===== src/rtl/add_responder.sv =====
// Operand/sum responder: registers (a,b), writes a+b into an in-order result FIFO, returns sums.
// Optional per-entry parity output y_par is enabled by defining ADD_RESP_PARITY_EN.
module add_responder #(
  parameter int WIDTH = 4,
  parameter int DEPTH = 4
) (
  input  logic             clk,
  input  logic             rst,
  input  logic             in_valid,
  output logic             in_ready,
  input  logic [WIDTH-1:0] a,
  input  logic [WIDTH-1:0] b,
  output logic             out_valid,
  input  logic             out_ready,
  output logic [WIDTH:0]   y,
`ifdef ADD_RESP_PARITY_EN
  output logic             y_par,
`endif
  output logic [15:0]      txn_count
);

  // Handshakes: a transfer happens on a posedge where valid && ready. in_ready
  // depends only on registered state; out_valid never drops without a pop.

  localparam int AW = $clog2(DEPTH);

  logic [WIDTH-1:0] a_q, a_d, b_q, b_d;
  logic             stage_v_q, stage_v_d;
  logic [WIDTH:0]   mem_q [DEPTH];
  logic [AW-1:0]    wr_ptr_q, wr_ptr_d, rd_ptr_q, rd_ptr_d;
  logic [AW:0]      count_q, count_d;
  logic [WIDTH:0]   y_last_q, y_last_d;
  logic [15:0]      txn_q, txn_d;
  logic [WIDTH:0]   sum;
  logic [AW+1:0]    occupancy;
  logic             accept, push, pop;

  assign occupancy = {1'b0, count_q} + {{(AW+1){1'b0}}, stage_v_q};
  assign in_ready  = occupancy < (AW+2)'(DEPTH);
  assign out_valid = (count_q != '0);
  assign accept    = in_valid && in_ready;
  assign push      = stage_v_q;
  assign pop       = out_valid && out_ready;
  assign sum       = {1'b0, a_q} + {1'b0, b_q};

  // When empty the head slot may hold stale data, so show the last popped value.
  assign y         = out_valid ? mem_q[rd_ptr_q] : y_last_q;
  assign txn_count = txn_q;

  always_comb begin
    a_d       = a_q;
    b_d       = b_q;
    stage_v_d = accept;
    wr_ptr_d  = wr_ptr_q;
    rd_ptr_d  = rd_ptr_q;
    count_d   = count_q;
    y_last_d  = y_last_q;
    txn_d     = txn_q;
    if (accept) begin
      a_d = a;
      b_d = b;
    end
    if (push) wr_ptr_d = wr_ptr_q + AW'(1);
    if (pop) begin
      rd_ptr_d = rd_ptr_q + AW'(1);
      y_last_d = mem_q[rd_ptr_q];
      txn_d    = txn_q + 16'd1;
    end
    case ({push, pop})
      2'b10:   count_d = count_q + (AW+1)'(1);
      2'b01:   count_d = count_q - (AW+1)'(1);
      default: count_d = count_q;
    endcase
  end

  always_ff @(posedge clk or posedge rst) begin
    if (rst) begin
      a_q       <= '0;
      b_q       <= '0;
      stage_v_q <= 1'b0;
      wr_ptr_q  <= '0;
      rd_ptr_q  <= '0;
      count_q   <= '0;
      y_last_q  <= '0;
      txn_q     <= '0;
    end else begin
      a_q       <= a_d;
      b_q       <= b_d;
      stage_v_q <= stage_v_d;
      wr_ptr_q  <= wr_ptr_d;
      rd_ptr_q  <= rd_ptr_d;
      count_q   <= count_d;
      y_last_q  <= y_last_d;
      txn_q     <= txn_d;
    end
  end

  always_ff @(posedge clk or posedge rst) begin
    if (rst) begin
      for (int i = 0; i < DEPTH; i++) mem_q[i] <= '0;
    end else if (push) begin
      mem_q[wr_ptr_q] <= sum;
    end
  end

`ifdef ADD_RESP_PARITY_EN
  logic par_mem_q [DEPTH];
  logic par_last_q, par_last_d;

  assign y_par = out_valid ? par_mem_q[rd_ptr_q] : par_last_q;

  always_comb begin
    par_last_d = par_last_q;
    if (pop) par_last_d = par_mem_q[rd_ptr_q];
  end

  always_ff @(posedge clk or posedge rst) begin
    if (rst) begin
      for (int i = 0; i < DEPTH; i++) par_mem_q[i] <= 1'b0;
      par_last_q <= 1'b0;
    end else begin
      par_last_q <= par_last_d;
      if (push) par_mem_q[wr_ptr_q] <= ^sum;
    end
  end
`endif

endmodule


===== config.mk =====
export PLATFORM = ihp-sg13g2
export DESIGN_NAME = add_responder
export DESIGN_NICKNAME = d
export VERILOG_FILES = /design/src/rtl/add_responder.sv
export SDC_FILE = /design/constraint.sdc
export NUM_CORES = 1
export LEC_CHECK = 0
export ABC_AREA = 1
export CORE_ASPECT_RATIO = 1.4
export CORE_MARGIN = 24
export CORE_UTILIZATION = 55
export DETAILED_ROUTE_END_ITERATION = 6
export DONT_BUFFER_PORTS = 1
export PLACE_DENSITY = 0.77
export SLEW_MARGIN = 10
export SYNTH_ARGS = -nofsm -noshare
export SYNTH_HDL_FRONTEND = slang
export SYNTH_SLANG_ARGS = --single-unit

===== constraint.sdc =====
create_clock -name clk -period 1.4 [get_ports clk]
set_input_delay 0.28 -clock clk [delete_from_list [all_inputs] [get_ports clk]]
set_output_delay 0.28 -clock clk [all_outputs]
set_load 0.02 [all_outputs]

==> metrics.txt, run 1 <==
max-fanout violation count=1; Max Buffers Root-to-Sink=2; Avg Inst Size Synth=17.9 µm²; Slew Viols, Final=0; Clk Latency, worst-skew pair=0.33 ns; worst hold margin=0.0460 ns; Post-Route WL=7320 µm; Critical R2R Capture=y_last_q[2]$_DFFE_PP0P_; slowest library cell on the worst path=dfrbpq_2; via density per instance=5.76; WP data required=1.12 ns; CP endpoint kind=output port; vias in the first global route=1925; min Tclk post-route=1.33 ns; Max VDD drop=11500 µV; initial antenna violation count=0; Hold Path End=push$_DFF_PP0_; Num CTS Buffers=17; Area growth syn-to-layout=17.1%; hold path start=in_valid; antenna cells=0; Fill cells=381; gp weighted congestion=0.483; Fin Clk Skew=0.00487 ns; status=finished with violations; Ports=35; Row Count=28; post-synth top area cell=dfrbpq_1; Slew @ Worst Pin=0.238 ns; layout cell share with drive strength beyond 1=14.6%; vias=1856; clock root buffer=buf_4; 1st-iter DRT viols=94; Syn. warnings=1; Tcrit/Tclk final=95.0%; Internal=4800 µW; chip width=126 µm; CP cell instances=buf_2 > o21ai_1 > a21oi_1 > nor2_2 > a21oi_2; Area contributors post-synth=dfrbpq_1 59%, a21oi_1 6.4%, nor2_1 5.1%; crit path kind=flop to output port; clock-pin slew on the worst setup and hold paths=0.03 ns; final setup fails=0; first-pass GRT wire length=11800 µm; CP Launch Type=flop; die area=19900 µm²; Crit path arrival time=1.05 ns; fin nets=329; Seq/Total Area, Yosys=59.3%; CTS tree=done; Pleak=0.207 µW; Mapped Nets=275; core area=8230 µm²; ANT nets after route=0; DR WL/cell=22.7 µm; crit path max fanout=7; Comb pwr share=28.2%; DRC viols=0; detailed placer's ending HPWL=5390 µm; Pwr per Cell Area=1210 nW/µm²; TAP cells=0; failing checks=max-fanout violations; initial core utilization=57.2%; worst r2r src=count_q[2]$_DFFE_PP0P_; Synth Instances=263; number of distinct library cells after synthesis=20; Max-cap violations=0; CP peak stage delay=0.23 ns; Sink Count=57; hold_buf cts=0; r2r setup slk=0.14 ns; DIE HEIGHT=157 µm; Yosys top cell area share=59.3%; worst-case reg-to-reg path depth=9; largest net degree at the start of global routing=17; drt first pass iters=4; RSZ-0062 raised after global routing=yes; input/output buffers=0; Slew HR=90.5%; Net Sw Frac=28.4%; Mapped Area=4710 µm²; sw power=1900 µW; gr usage total=5.52%; worst hold path type=input pin to flop; clock share of power=20.1%; register bit count reported by yosys=57; CTS H-tree depth=4; gr ovfl total=0; Peak Freq=752 MHz; Core Util, Final=67.0%; sequential power share=51.6%; final hold violation count=0; cell count of the worst hold path=2
[worst max-delay path, delay by kind of cell (launching register included)]
family,cells,cell delay [ns]
AO/OA/AOI/OAI,3,0.30
flip-flops,1,0.23
buffers and inverters,1,0.12
AND/OR/NAND/NOR,1,0.07
[sequential cells by signal, indices dropped and copies added, names as in the netlist]
signal,cells
push,1
rd_ptr_q,2
count_q,3
y_last_q,5
a_q,4
wr_ptr_q,2
mem_q,20
b_q,4
txn_count,16
[worst max path at each step]
stage	start	to	slack, ns	depth (start not counted)
final	rd_ptr_q[0]$_DFFE_PP0P_	y[0]	0.07	5
after global routing	rd_ptr_q[0]$_DFFE_PP0P_	y[0]	-0.006	5
after CTS	rd_ptr_q[0]$_DFFE_PP0P_	y[3]	0.001	6
after detailed placement	count_q[0]$_DFFE_PP0P_	y_last_q[2]$_DFFE_PP0P_	0.11	8
after global placement	count_q[0]$_DFFE_PP0P_	y_last_q[2]$_DFFE_PP0P_	0.17	8
after floorplan	txn_count[0]$_DFFE_PP0P_	txn_count[15]$_DFFE_PP0P_	0.17	8
[synth_stat cells]
library cell and n:
dfrbpq_1 57, nor3_1 6, nand3_1 4, nor3_2 2, mux2_1 11, xnor2_1 14
nor2_1 33, a22oi_1 2, nor2b_1 4, nand2_1 27, xor2_1 11, o21ai_1 19
nand2b_1 2, a21oi_1 33, nand2_2 3, or2_1 1, inv_1 27, nand4_1 1
nor2_2 1, buf_1 5
[final cells by class]
type | instances | area [µm²] | area share (%)
flip-flops and latches | 57 | 2800 | 50.7
multi-input cells | 174 | 1790 | 32.5
clock buffers | 17 | 392 | 7.11
repair buffers | 40 | 345 | 6.25
inverters | 27 | 152 | 2.76
clock inverters | 7 | 38.1 | 0.691
[metal layers]
metal   vias up  GRT usage (%)  wire, µm
Metal5        -              0         0
Metal4        0              0        94
Metal1     1020              -         -
Metal2      816           14.5      4140
Metal3       20           8.35      3090
[power groups by stage]
stage	registers, µW	logic (µW)	clock network, µW
floorplan	3460	1250	0
global placement	3450	1660	0
detailed placement	3470	1700	0
CTS	3460	1780	1370
global route	3530	2120	1450
finish	3460	1890	1350
[placed cells by master, fill, tap and decap left out, types with 2 or more instances in the layout]
master,synthesis,layout
o21ai_1,19,19
inv_2,0,3
nor3_1,6,6
nor2b_1,4,3
nor2_2,1,4
xor2_1,11,11
a22oi_1,2,2
nand3_1,4,4
mux2_1,11,11
buf_1,5,34
nand2_1,27,24
buf_2,0,3
nand2_2,3,6
a21oi_1,33,28
nor2_1,33,30
xnor2_1,14,14
buf_8,0,19
a21oi_2,0,5
nor3_2,2,2
inv_1,27,31
dfrbpq_2,0,2
dfrbpq_1,57,55
[cells by family after synthesis]
logic type / synth area share, %
and+or+nand+nor: 14.4
DFF: 59.3
muxes: 4.24
AOI/OAI and AO/OA: 10.5
xor gates and xnor gates: 7.71
buffers and inverters: 3.89
[metrics by stage]
step,setup WS [ns],power (µW),TNS (ns),cell area (µm²),instances
after floorplan,0.169,4700,0,4710,263
after global placement,0.166,5110,0,4900,287
after detailed placement,0.108,5170,0,4900,287
after CTS,0.00139,6610,0,5380,312
after global routing,-0.00606,7100,-0.00641,5510,322
final,0.0696,6700,0,5510,322
[what timing repair did]
item	CTS	global route
pin swaps	0	7
setup endpoints to repair	5	17
setup buffers	1	10
gates resized for setup	10	15
Note: power is estimated with default switching activity, not from simulation.
==> run 2, diff against run 1 <==
==> constraint.sdc (replaced) <==
create_clock -name clk -period 1.15 [get_ports clk]
set_input_delay 0.23 -clock clk [delete_from_list [all_inputs] [get_ports clk]]
set_output_delay 0.23 -clock clk [all_outputs]
set_load 0.02 [all_outputs]
==> metrics.txt, run 2 (synthesized netlist as in run 1, its figures left out) <==
gp weighted congestion=0.483 (about the same); CP Launch Type=flop; post-route design area=6040 µm² (+9.6%); Ports=35 (unchanged); input/output buffers=0 (unchanged); hold path start=b[1]; Post-Route WL=8280 µm (+13%); CTS H-tree depth=4 (unchanged); max-fanout violation count=1 (unchanged); crit path kind=flop to output port; gr ovfl total=0 (unchanged); die area=19900 µm² (unchanged); Fin Clk Skew=0.00506 ns (+0.000184 ns); Sink Count=57 (unchanged); gr usage total=6.01% (+0.49 points); Crit path arrival time=1.07 ns (+0.02 ns); worst path bufs/invs=2 (+1); final hold violation count=0 (unchanged); first-pass GRT wire length=12900 µm (+8.9%); dpl cells=302 (+5.2%); ANT nets after route=0 (unchanged); final setup fails=12 (+12); most frequent cells in the layout=60 x buf_1, 48 x dfrbpq_1, 30 x inv_1; failing checks=max-fanout violations, negative setup slack; layout cell share with drive strength beyond 1=22.8% (+8.2 points); Pwr per Cell Area=1470 nW/µm² (+21%); vias in the first global route=2053 (+6.6%); Clk Latency, worst-skew pair=0.33 ns (about the same); chip width=126 µm (unchanged); worst hold margin=0.0331 ns (-0.0129 ns); TAP cells=0 (unchanged); Pleak=0.183 µW (-12%); Max VDD drop=10500 µV (-9.1%); 1st-iter DRT viols=137 (+46%); crit path max fanout=5 (-2); Num CTS Buffers=17 (unchanged); CP delay by family, top=compound AO/OA/AOI/OAI gates; antenna cells=0 (unchanged); Area growth syn-to-layout=28.3%; status=finished with violations; RSZ-0062 raised after global routing=yes; WP data required=0.92 ns (-0.20 ns); Setup WS post-layout=-0.154 ns (-0.224 ns); largest net degree at the start of global routing=17 (unchanged); worst r2r src=txn_count[2]$_DFFE_PP0P_; DRC viols=0 (unchanged); initial core utilization=57.2% (unchanged); core area=8230 µm² (unchanged); initial antenna violation count=0 (unchanged); Slew @ Worst Pin=0.282 ns (+0.0445 ns); DR WL/cell=22.5 µm (-1.1%); Multi-input gate area=1830 µm² (+2.4%); Max-cap violations=0 (unchanged); clock-pin slew on the worst setup and hold paths=0.03 ns (about the same); Max Buffers Root-to-Sink=2 (unchanged); fin nets=367 (+12%); clock root buffer=buf_4; largest reg by FF count=mem_q; commonest non-fill, non-tap cell in the layout=buf_1; Placed Area=5070 µm² (+3.3%); CP peak stage delay=0.24 ns (about the same); CP cell instances=buf_8 > o21ai_1 > a22oi_1 > a21oi_1 > buf_2; Final TNS setup=-0.982 ns (-0.982 ns); slowest library cell on the worst path=dfrbpq_2; CP Launch Point=rd_ptr_q[0]$_DFFE_PP0P_; Slew HR=88.7% (-1.8 points); Tcrit/Tclk final=113%; DIE HEIGHT=157 µm (unchanged); Fill cells=353 (-7.3%); Slew Viols, Final=0 (unchanged); worst hold path type=input pin to flop; min Tclk post-route=1.30 ns; CTS tree=done; pre-CTS setup slack=0.00718 ns (-0.101 ns); max reg flops=20 (unchanged); vias=2047 (+10%); Non-Filler Instances=368 (+14%); detailed placer's ending HPWL=5630 µm (+4.5%); drt first pass iters=4 (unchanged); via density per instance=5.56 (-3.5%); Row Count=28 (unchanged); sequential cell area=2810 µm² (+0.45%); CP endpoint kind=output port; Peak Freq=767 MHz
## run 2: worst paths after layout
| check | to | slack (ns) | depth (start not counted) |
|---|---|---|---|
| worst min-delay path | b_q[1]$_DFFE_PP0P_ | 0.03 | 1 |
| worst min register to register | mem_q[16]$_DFFE_PP0P_ | 0.31 | 2 |
| max in group asynchronous | y_last_q[2]$_DFFE_PP0P_ | 0.70 | 3 |
| min in group asynchronous | txn_count[6]$_DFFE_PP0P_ | 0.07 | 1 |
| worst max-delay path | y[4] | -0.15 | 5 |
| worst max register to register | txn_count[15]$_DFFE_PP0P_ | -0.08 | 10 |
## run 2: metrics by stage
| stage | total power (µW) | utilization [%] |
|---|---|---|
| 3_3_place_gp | 6390 | 61.6 |
| 3_5_place_dp | 6480 | 61.6 |
| 4_1_cts | 8590 | 71.0 |
| 6_report | 8870 | 73.4 |
| 5_1_grt | 9410 | 73.4 |
| 2_1_floorplan | 5740 | - |
## run 2: where the power goes
part / switching, µW / internal, µW
Sequential: 355 / 3860
Clock: 593 / 1140
Combinational: 1580 / 1340
Total: 2520 / 6350
## run 2: final cells by class
type / count / area share, %
Sequential cell: 57 / 46.5
Multi-Input combinational cell: 174 / 30.4
Timing Repair Buffer: 78 / 12.5
Clock buffer: 25 / 7.45
Inverter: 27 / 2.55
Clock inverter: 7 / 0.631
## run 2: per-layer routing
layer / wire length (µm) / share of wire, % / GRT usage [%] / vias to the layer above
Metal4: 293 / 3.5 / 0 / 0
Metal3: 3080 / 37 / 8.21 / 49
Metal1: - / - / - / 1105
Metal2: 4910 / 59 / 17.0 / 893
Metal5: 0 / 0 / 0 / -
## run 2: worst register-to-register path, delay by kind of cell (launching register included)
| family | cells | stage delay [ns] |
|---|---|---|
| buffers and inverters | 1 | 0.11 |
| and+or+nand+nor | 9 | 0.82 |
| DFF | 1 | 0.19 |
## run 2: what timing repair did
item                                    4_1_cts  5_1_grt
pin swaps                                     8       21
endpoints found under the setup margin        9       28
hold endpoints to repair                      1        0
gates resized for setup                      22       28
setup buffers                                25       17
hold buffers                                  1        0
==> run 3, diff against run 2 <==
==> constraint.sdc (replaced) <==
create_clock -name clk -period 1.15 [get_ports clk]
set_input_delay 0.0575 -clock clk [delete_from_list [all_inputs] [get_ports clk]]
set_output_delay 0.0575 -clock clk [all_outputs]
set_load 0.02 [all_outputs]
==> metrics.txt, run 3 (synthesized netlist as in run 1, its figures left out) <==
status=finished with violations; failing checks=max-fanout violations, negative setup slack; input/output buffers=0 (unchanged); antenna cells=0 (unchanged); initial core utilization=57.2% (unchanged); DRC viols=0 (unchanged); CP Launch Type=flop; Net Sw Frac=28.3% (-0.12 points); worst path bufs/invs=3 (+1); Crit path arrival time=1.43 ns (+0.36 ns); Sink Count=57 (unchanged); Slew Viols, Final=0 (unchanged); TAP cells=0 (unchanged); worst-case reg-to-reg path depth=10 (unchanged); clock root buffer=buf_4; gr ovfl total=0 (unchanged); most frequent cells in the layout=49 x dfrbpq_1, 49 x buf_1, 30 x inv_1; gr usage total=5.82% (-0.19 points); vias in the first global route=2056 (+0.15%); Slew @ Worst Pin=0.227 ns (-0.0555 ns); largest reg by FF count=mem_q; CP cell instances=nand2_2 > nor2_2 > nand4_1 > nor3_2 > nand3_1 > buf_4 > buf_4 > buf_8 > nor2b_2 > xor2_1; chip width=126 µm (unchanged); sequential power share=49.0% (+1.4 points); CP endpoint kind=flop; detailed placer's ending HPWL=5560 µm (-1.3%); Internal=6180 µW (-2.5%); Pwr per Cell Area=1440 nW/µm² (-2.1%); min Tclk post-route=1.23 ns (-0.0767 ns); cell count of the worst hold path=3 (+2); Hold Path End=push$_DFF_PP0_; CTS H-tree depth=4 (unchanged); crit path max fanout=3 (-2); Area growth syn-to-layout=27.6%; Max VDD drop=8550 µV (-19%); via density per instance=5.67 (+2.0%); clock share of power=20.2% (+0.6 points); worst r2r src=txn_count[2]$_DFFE_PP0P_; 1st-iter DRT viols=146 (+6.6%); CP delay by family, top=simple AND/OR/NAND/NOR gates; gp weighted congestion=0.479 (-0.77%); first-pass GRT wire length=12500 µm (-2.6%); Fin Clk Skew=0.00498 ns (-0.0000820 ns); Slew HR=90.9% (+2.2 points); clock-pin slew on the worst setup and hold paths=0.03 ns (about the same); DR WL/cell=22.1 µm (-1.7%); max-fanout violation count=1 (unchanged); Comb pwr share=30.8% (-2.1 points); CTS tree=done; Tot Pwr=8630 µW (-2.7%); ANT nets after route=0 (unchanged); final hold violation count=0 (unchanged); Peak Freq=815 MHz (+6.3%); Tcrit/Tclk final=107% (-6.7 points); layout cell share with drive strength beyond 1=20.1% (-2.7 points); largest net degree at the start of global routing=17 (unchanged); worst hold path type=input pin to flop; Crit path top cell by count=buf_4; CP peak stage delay=0.19 ns (-0.05 ns); Row Count=28 (unchanged); Post-Route WL=7920 µm (-4.4%); Pleak=0.186 µW (+1.5%); sw power=2450 µW (-3.1%); r2r setup slk=-0.08 ns (about the same); crit path kind=flop to flop; slowest library cell on the worst path=dfrbpq_2; drt first pass iters=4 (unchanged); Ports=35 (unchanged); final setup fails=5 (-7); Num CTS Buffers=17 (unchanged); pre-CTS setup slack=-0.0246 ns (-0.0317 ns); DIE HEIGHT=157 µm (unchanged); hold path start=in_valid; Critical R2R Capture=txn_count[12]$_DFFE_PP0P_; core area=8230 µm² (unchanged); Max Buffers Root-to-Sink=2 (unchanged); vias=2031 (-0.78%); die area=19900 µm² (unchanged); Final TNS setup=-0.180 ns (+0.801 ns); fin nets=357 (-2.7%); Max-cap violations=0 (unchanged); max reg flops=20 (unchanged); WP data required=1.35 ns (+0.43 ns); initial antenna violation count=0 (unchanged); Setup WS post-layout=-0.0773 ns (+0.0767 ns); Fill cells=357 (+1.1%); Clk Latency, worst-skew pair=0.33 ns (about the same); RSZ-0062 raised after global routing=yes
## run 3: area by class of cell
| type | count | area, µm² | share of cell area (%) |
|---|---|---|---|
| clock buffer | 25 | 450 | 7.49 |
| inverter | 27 | 154 | 2.57 |
| timing repair buffer | 68 | 735 | 12.2 |
| multi-input combinational | 174 | 1820 | 30.3 |
| clock inverter | 7 | 38.1 | 0.634 |
| sequential | 57 | 2810 | 46.7 |
## run 3: what timing repair did
| item | 4_1_cts | 5_1_grt |
|---|---|---|
| pin swaps | 4 | 19 |
| setup endpoints to repair | 7 | 20 |
| setup buffers | 3 | 14 |
| hold endpoints to repair | 14 | 0 |
| resized for setup | 20 | 22 |
| hold buffers | 11 | 0 |
## run 3: worst max path at each step
stage / from / to / depth (start not counted)
2_1_floorplan: txn_count[0]$_DFFE_PP0P_ / txn_count[15]$_DFFE_PP0P_ / 8
3_3_place_gp: txn_count[1]$_DFFE_PP0P_ / txn_count[15]$_DFFE_PP0P_ / 8
3_5_place_dp: count_q[0]$_DFFE_PP0P_ / txn_count[15]$_DFFE_PP0P_ / 9
4_1_cts: rd_ptr_q[0]$_DFFE_PP0P_ / y[3] / 6
5_1_grt: txn_count[2]$_DFFE_PP0P_ / txn_count[12]$_DFFE_PP0P_ / 10
6_report: txn_count[2]$_DFFE_PP0P_ / txn_count[12]$_DFFE_PP0P_ / 10
## run 3: worst register-to-register path, stage by stage, from the launching register on
cell and delay, ns:
dfrbpq_2 0.19, nand2_2 0.05, nor2_2 0.07, nand4_1 0.14, nor3_2 0.13, nand3_1 0.11, buf_4 0.11, buf_4 0.08
buf_8 0.07, nor2b_2 0.05, xor2_1 0.10
## run 3: stage by stage
stage	utilization, %	hold slack [ns]	instance area, µm²	cells
after floorplan	-	0.189	4720	263
after global placement	60.7	0.158	4990	298
after detailed placement	60.7	0.161	4990	298
after CTS	70.1	0.192	5770	344
after global routing	73.0	0.191	6010	358
final	73.0	0.204	6010	358
## run 3: power by group through the flow
stage          Combinational, µW  Sequential (µW)  Clock [µW]
6_report                    2660             4230        1740
5_1_grt                     2980             4300        1880
4_1_cts                     2320             4210        1770
3_5_place_dp                2150             4210           0
3_3_place_gp                2110             4190           0
2_1_floorplan               1520             4220           0
## run 3: routing by layer
| metal | vias up | routed length [µm] | track usage [%] |
|---|---|---|---|
| Metal2 | 903 | 4630 | 15.8 |
| Metal5 | - | 0 | 0 |
| Metal1 | 1086 | - | - |
| Metal4 | 0 | 192 | 0 |
| Metal3 | 42 | 3100 | 8.42 |
